$ cat config.mk
export PLATFORM = ihp-sg13g2
export DESIGN_NAME = sensor_event_hub
export DESIGN_NICKNAME = d
export VERILOG_FILES = /design/src/rtl/sensor_event_hub.sv
export SDC_FILE = /design/constraint.sdc
export NUM_CORES = 1
export LEC_CHECK = 0
export BUFFER_PORTS_ARGS = -buffer_cell sg13g2_buf_2
export CAP_MARGIN = 10
export CORE_UTILIZATION = 60
export DETAILED_ROUTE_END_ITERATION = 10
export PLACE_DENSITY = 0.89
export SLEW_MARGIN = 20
export SYNTH_ARGS = -nofsm -noshare
export SYNTH_HDL_FRONTEND = slang
export SYNTH_SLANG_ARGS = --single-unit
$ cat constraint.sdc
create_clock -name clk -period 3.2 [get_ports clk]
set_input_delay 0 -clock clk [delete_from_list [all_inputs] [get_ports clk]]
set_output_delay 0 -clock clk [all_outputs]
set_load 0.005 [all_outputs]
$ cat src/rtl/sensor_event_hub.sv
// sensor_event_hub: synchronises and debounces N sensor levels, turns edges into events,
// and queues them round-robin into a first-word-fall-through FIFO drained by valid/ready.
module sensor_event_hub #(
  parameter int N_CH       = 8,
  parameter int DEB_CYCLES = 1000,
  parameter int FIFO_DEPTH = 4,
  parameter bit BOTH_EDGES = 1'b0,
  parameter int CH_W       = $clog2(N_CH)
) (
  input  logic                        clk,
  input  logic                        rst,
  input  logic [N_CH-1:0]             sens_in,
  input  logic [N_CH-1:0]             ch_enable,
  input  logic                        ev_ready,
  input  logic                        clear_ovf,
  output logic                        ev_valid,
  output logic [CH_W-1:0]             ev_ch,
  output logic                        ev_level,
  output logic [N_CH-1:0]             stable_out,
  output logic                        overflow,
  output logic [$clog2(FIFO_DEPTH):0] fifo_count
);
  localparam int DW = $clog2(DEB_CYCLES + 1);
  localparam int AW = $clog2(FIFO_DEPTH);
  localparam logic [DW-1:0] DMAX = DW'(DEB_CYCLES - 1);
  localparam logic [AW:0] FULL = (AW + 1)'(FIFO_DEPTH);

  logic [N_CH-1:0] s1, s2, stable, chg, qual, pending, pend_level, grant_oh;
  logic [N_CH-1:0][DW-1:0] cnt;
  logic [CH_W-1:0] last_grant, grant;
  logic any_pend, push, pop;
  logic [AW-1:0] wp, rp;
  logic [CH_W:0] mem [FIFO_DEPTH];

  assign stable_out = stable;

  always_comb
    for (int i = 0; i < N_CH; i++) begin
      chg[i] = (s2[i] != stable[i]) && (cnt[i] == DMAX);
      qual[i] = chg[i] && ch_enable[i] && (BOTH_EDGES || s2[i]);
    end

  always_ff @(posedge clk or posedge rst)
    if (rst) begin
      s1 <= '0;
      s2 <= '0;
      stable <= '0;
      cnt <= '0;
    end else begin
      s1 <= sens_in;
      s2 <= s1;
      stable <= stable ^ chg;
      for (int i = 0; i < N_CH; i++)
        cnt[i] <= (s2[i] == stable[i] || chg[i]) ? '0 : cnt[i] + DW'(1);
    end

  // Descending scan so the last hit is the nearest channel after last_grant.
  always_comb begin
    grant = '0;
    any_pend = 1'b0;
    for (int i = N_CH; i >= 1; i--)
      if (pending[(int'(last_grant) + i) % N_CH]) begin
        grant = CH_W'((int'(last_grant) + i) % N_CH);
        any_pend = 1'b1;
      end
  end

  assign push = any_pend && (fifo_count < FULL);
  assign grant_oh = push ? (N_CH'(1) << grant) : '0;
  assign ev_valid = fifo_count != '0;
  assign pop = ev_valid && ev_ready;
  assign {ev_ch, ev_level} = ev_valid ? mem[rp] : '0;

  // A new event on the channel being granted re-arms pending without counting as a loss.
  always_ff @(posedge clk or posedge rst)
    if (rst) begin
      pending <= '0;
      pend_level <= '0;
      overflow <= 1'b0;
      last_grant <= CH_W'(N_CH - 1);
    end else begin
      pending <= (pending & ~grant_oh) | qual;
      pend_level <= (pend_level & ~qual) | (s2 & qual);
      overflow <= (|(qual & pending & ~grant_oh)) || (overflow && !clear_ovf);
      if (push) last_grant <= grant;
    end

  always_ff @(posedge clk)
    if (push) mem[wp] <= {grant, pend_level[grant]};

  always_ff @(posedge clk or posedge rst)
    if (rst) begin
      wp <= '0;
      rp <= '0;
      fifo_count <= '0;
    end else begin
      wp <= wp + AW'(push);
      rp <= rp + AW'(pop);
      fifo_count <= fifo_count + (AW + 1)'(push) - (AW + 1)'(pop);
    end
endmodule

Yosys cells after proc, flatten, opt, wreduce, memory -nomap -nowiden
Memory sizes are Yosys's and may differ from the RTL's.
Cells that the tools add are included.
- register bits: 131
- memory bits (writable): 16
- output and inout bits: 17
- word-level logic and storage cells: 193
- memories kept: 1
- add/subtract/negate cells: 20
- $lt $le $gt $ge: 10
- eq/ne operators: 24
- shift operators: 1
- mux-type cells: 54
- bitwise logic cells: 18
- reductions and logical operators: 47
- memory list (memory ; depth ; bits a word ; rd ports ; clocked after memory_dff ; wr ports ; line ; text):
    mem ; 4 ; 4 ; 1 ; 0 ; 1 ; 33 ; logic [CH_W:0] mem [FIFO_DEPTH];
- operator list (operator ; count):
    $add A10 B1 Y10 const B ; 8
    $eq A10 B10 Y1 const B ; 8
    $mux W10 ; 8
    $and A8 B8 Y8 ; 5
    $lt A4 B5 Y1 const B ; 8
    $bmux W1 S3 ; 9
    $logic_and A1 B1 Y1 ; 27
    $mux W1 ; 27
    $mux W3 ; 8
    $reduce_or A3 Y1 ; 8
    $not A8 Y8 ; 2
    $or A8 B8 Y8 ; 2
    $add A3 B3 Y3 const B ; 4
    $logic_or A1 B1 Y1 ; 9
    $and A1 B1 Y1 const A ; 8
    $eq A1 B1 Y1 ; 8
    $mux W8 ; 1
    $ne A1 B1 Y1 ; 8
    $reduce_or A8 Y1 ; 1
    $shl A1 B3 Y8 const A ; 1
    $xor A8 B8 Y8 ; 1
    $add A3 B1 Y3 const B ; 2
    $add A3 B2 Y3 const B ; 2
    $add A2 B1 Y2 ; 2
    7 further kinds ; 7

Depth between registers and ports, before layout
- depth after elaboration: 20
- mapped depth: 14
- mapped depth without buffers: 10

Worst setup path after synthesis
OpenSTA, ideal clock, no wires.
- path kind: flip-flop to flip-flop
- start: reg last_grant[1]
- end: mem mem[3][0] (netlist name)
- arrival time: 1691 ps
- required time: 3078 ps
- setup slack: 1387 ps
- cell stages (with the launch flop): 13
- clock period less this slack: 1813 ps
- path through: dfrbpq_1 -> buf_16 -> buf_16 -> mux2_1 -> mux2_1 -> mux2_1 -> nor3_1 -> mux2_1 -> nand2b_1 -> buf_4 -> mux4_1 -> mux2_2 -> mux2_1
- word-level cells in the longest chain between the ends: 15
- elaborated cells on any way between the ends: 53
- those cells by class: add/sub (8); mux (44); reduce/logical (1)
- RTL lines (element ; line ; text):
    start: declaration ; 30 ; logic [CH_W-1:0] last_grant, grant;
    start signal: assignment ; 80 ; last_grant <= CH_W'(N_CH - 1);
    start signal: assignment ; 85 ; if (push) last_grant <= grant;
    parallel branches: the longest is 15 deep, another holds $add A3 B1 Y3 ; - ;
    end: declaration ; 33 ;
Several ways; the timed one is not identified. The select of a mux whose other input is x is not followed.

Worst setup path in the final report
- start: reg last_grant[2]
- end: mem mem[0][0] (netlist name)
Same word-level chain as after synthesis.

==> out/summary.txt <==
DRC = 0
First-pass GRT wire length = 38700 microns
Clock Latency Late Sink = 0.37 ns
HPWL Detailed = 15300 microns
Root buffer cell = buf_8
First-pass DRT Iterations = 4
Crit-path cells = buf_1, buf_1, buf_1, or2_1, o21ai_1, or2_1, nor4_1, mux2_1, nand2b_1, mux4_1, mux2_2, mux2_1
Seq/Total Area, Yosys = 51.4%
Drt via density = 6.53
RSZ-0062 raised after global routing = false
Primary FF master, synth = dfrbpq_1
Max-fanout violation count = 1
Sequential share of power = 42.8%
Fill count = 916
Power Density = 422 mW/mm^2
Critical Path Most Common Cell = buf_1
GRT Util Overall = 9.27%
Yosys warns = 1
Final critical-path required period = 2.53 ns
Die Span Y = 188 microns
Mean post-synth cell area = 18.6 sq um
Antenna Cells = 0
Most common cell after layout, fill and taps aside = dfrbpq_1
Post-CTS Resized = 0
Vias = 5848
Tcrit/Tclk final = 79.2%
GRT overflow = 0
Setup crit end kind = flip-flop
Worst hold slack = 0.0546 ns
Grt peak-use layer = Metal2
Final #Nets = 905
Max cap viols = 0
1st-iter DRT viols = 496
Clk buf depth = 3
Synth cell types = 38
Sw Pwr = 0.00169 W
Sw Share = 25.0%
Fin. Hold Viols = 0
Failing checks = max-fanout violations
Tap Count = 0
Buffers added on ports = 36
Peak supply drop = 9780 uV
Setup tns final = 0 ns
DR WL/cell = 26.7 microns
Final Slew Violations = 0
Clock sinks = 147
Rows = 40
Initial antenna violation count = 0
Final ANT Viol Nets = 0
Reg clk slew, reported paths = 0.03 ns
Initial core utilization = 60.9%
I/O pin total = 37
Share of cells above drive strength 1 = 11.4%
Worst-margin pin slew = 0.392 ns
WL final = 23900 microns
Die area = 0.0353 sq mm
Logic pwr share = 25.5%
Register bit total from synthesis = 147
CP Data Required Time = 3.44 ns
Die width = 188 microns
Skew final = 0.00922 ns
Commonest cells after routing, fill and taps aside = dfrbpq_1 (147), nor2_1 (116), nand2_1 (66)
Post-synthesis cell area = 0.0140 sq mm
Final setup fails = 0
Post-Syn Instances = 751
Depth of the worst register-to-register path = 12
H-Tree Level Count = 5
CP Max Fanout = 8
Clk network pwr share = 31.7%
Leakage power = 571 nW
Slowest-stage cell, CP = dfrbpq_1
Internal cell power = 0.00508 W
GP Congestion = 0.490
Crit path DAT = 2.77 ns
Largest net degree at the start of global routing = 17
Core area = 0.0230 sq mm
Grt Metal2 use = 26.0%
Metal3 usage = 12.5%
CTS buffer count = 49
Via count of the first global-routing pass = 5872
Grt Metal4 use = 0.126%
Area delta synth->final = 14.5%
Slew headroom = 84.4%
Status = complete, but fails checks
Worst hold path class = in -> async
Delay of the slowest critical-path stage = 0.28 ns
CTS tree = done
WS Path Type = reg -> reg
Startpoint Class = flip-flop
FMAX = 395 MHz
power by group through the flow:
stage	registers [W]	logic [W]	clock network, W
detailed placement	0.00291	0.00164	0
finish	0.00290	0.00173	0.00214
floorplan	0.00284	0.00165	0
global route	0.00291	0.00186	0.00223
global placement	0.00290	0.00162	0
CTS	0.00290	0.00170	0.00215
kinds of logic after synthesis:
| group | Yosys count | synth area share, % |
|---|---|---|
| AOI/OAI and AO/OA | 63 | 4.64 |
| xor gates and xnor gates | 94 | 9.74 |
| buffers and inverters | 69 | 5.92 |
| DFF | 147 | 51.4 |
| muxes | 43 | 7.67 |
| other | 1 | 0.0518 |
| and+or+nand+nor | 334 | 20.6 |
worst max-delay path, delay by kind of cell, from the launching register on:
family / cells / cell delay [ns]
mux: 4 / 0.75
flops: 1 / 0.28
simple gates: 4 / 0.69
compound gates: 1 / 0.10
buf+inv: 3 / 0.58
registers in the layout (all words and copies together), names as in the netlist:
signal	cells
s2	8
rp	2
fifo_count	3
cnt	80
stable_out	8
pend_level	8
wp	2
pending	8
s1	8
mem	16
last_grant	3
overflow	1
timing repair:
| action | CTS | global route |
|---|---|---|
| setup buffers | 0 | 0 |
| hold buffers | 18 | 0 |
| hold endpoints to repair | 30 | 0 |
through the flow:
step	setup slack [ns]	cells	util (%)	cell area, sq um	total power (W)
floorplan	0.753	766	-	14100	0.00450
global placement	0.832	816	61.6	14200	0.00452
detailed placement	0.758	816	61.6	14200	0.00455
CTS	0.717	896	69.7	16000	0.00674
global route	0.491	896	69.7	16000	0.00701
finish	0.667	896	69.7	16000	0.00677
routing by layer:
layer   wire length, microns  vias to the layer above  share of wire (%)
Metal1                     -                     2911                  -
Metal2                 13500                     2720                 57
Metal3                  9040                      210                 38
Metal4                  1290                        7                5.4
Metal5                    57                        -               0.24
synthesized netlist by cell type, types with 9 or more instances:
cell      count  area [sq um]
xor2_1       38           552
a21o_1       10           127
nand2b_1     19           172
mux4_1       14           533
a21oi_1      16           145
buf_1        15           109
buf_4         9           131
nor2b_1       9          81.6
xnor2_1      56           813
nand2_1      66           479
or2_1        12           109
mux2_1       21           381
inv_1        24           131
and2_1       10          90.7
nor3_1       12           109
nor4_1       11           120
nand4_1      16           174
buf_8        11           259
and3_1       11           140
dfrbpq_1    147          7200
nor2_1      116           842
o21ai_1      24           218
nand3_1      36           327
layout make-up:
class                   instances  area (sq um)  share of cell area, %
flip-flops and latches        147          7200                   44.9
multi-input cells             534          5970                   37.2
clock buffers                  49          1500                   9.38
repair buffers                111          1030                   6.45
inverters                      26           149                  0.927
tie cells                      16           116                  0.724
clock inverters                13          70.8                  0.441
path summary, 6_finish.rpt:
| check | slack [ns] | end | from |
|---|---|---|---|
| max | 0.67 | mem[0][0] | last_grant[2] |
| min | 0.05 | s2[4] | rst |
| max reg2reg | 0.67 | mem[0][0] | last_grant[2] |
| min reg2reg | 0.19 | s2[0] | s1[0] |
| max in group asynchronous | 2.32 | pend_level[5] | rst |
| min in group clk | 0.10 | s1[0] | sens_in[0] |
No activity file was read; power rests on OpenSTA's default activity.
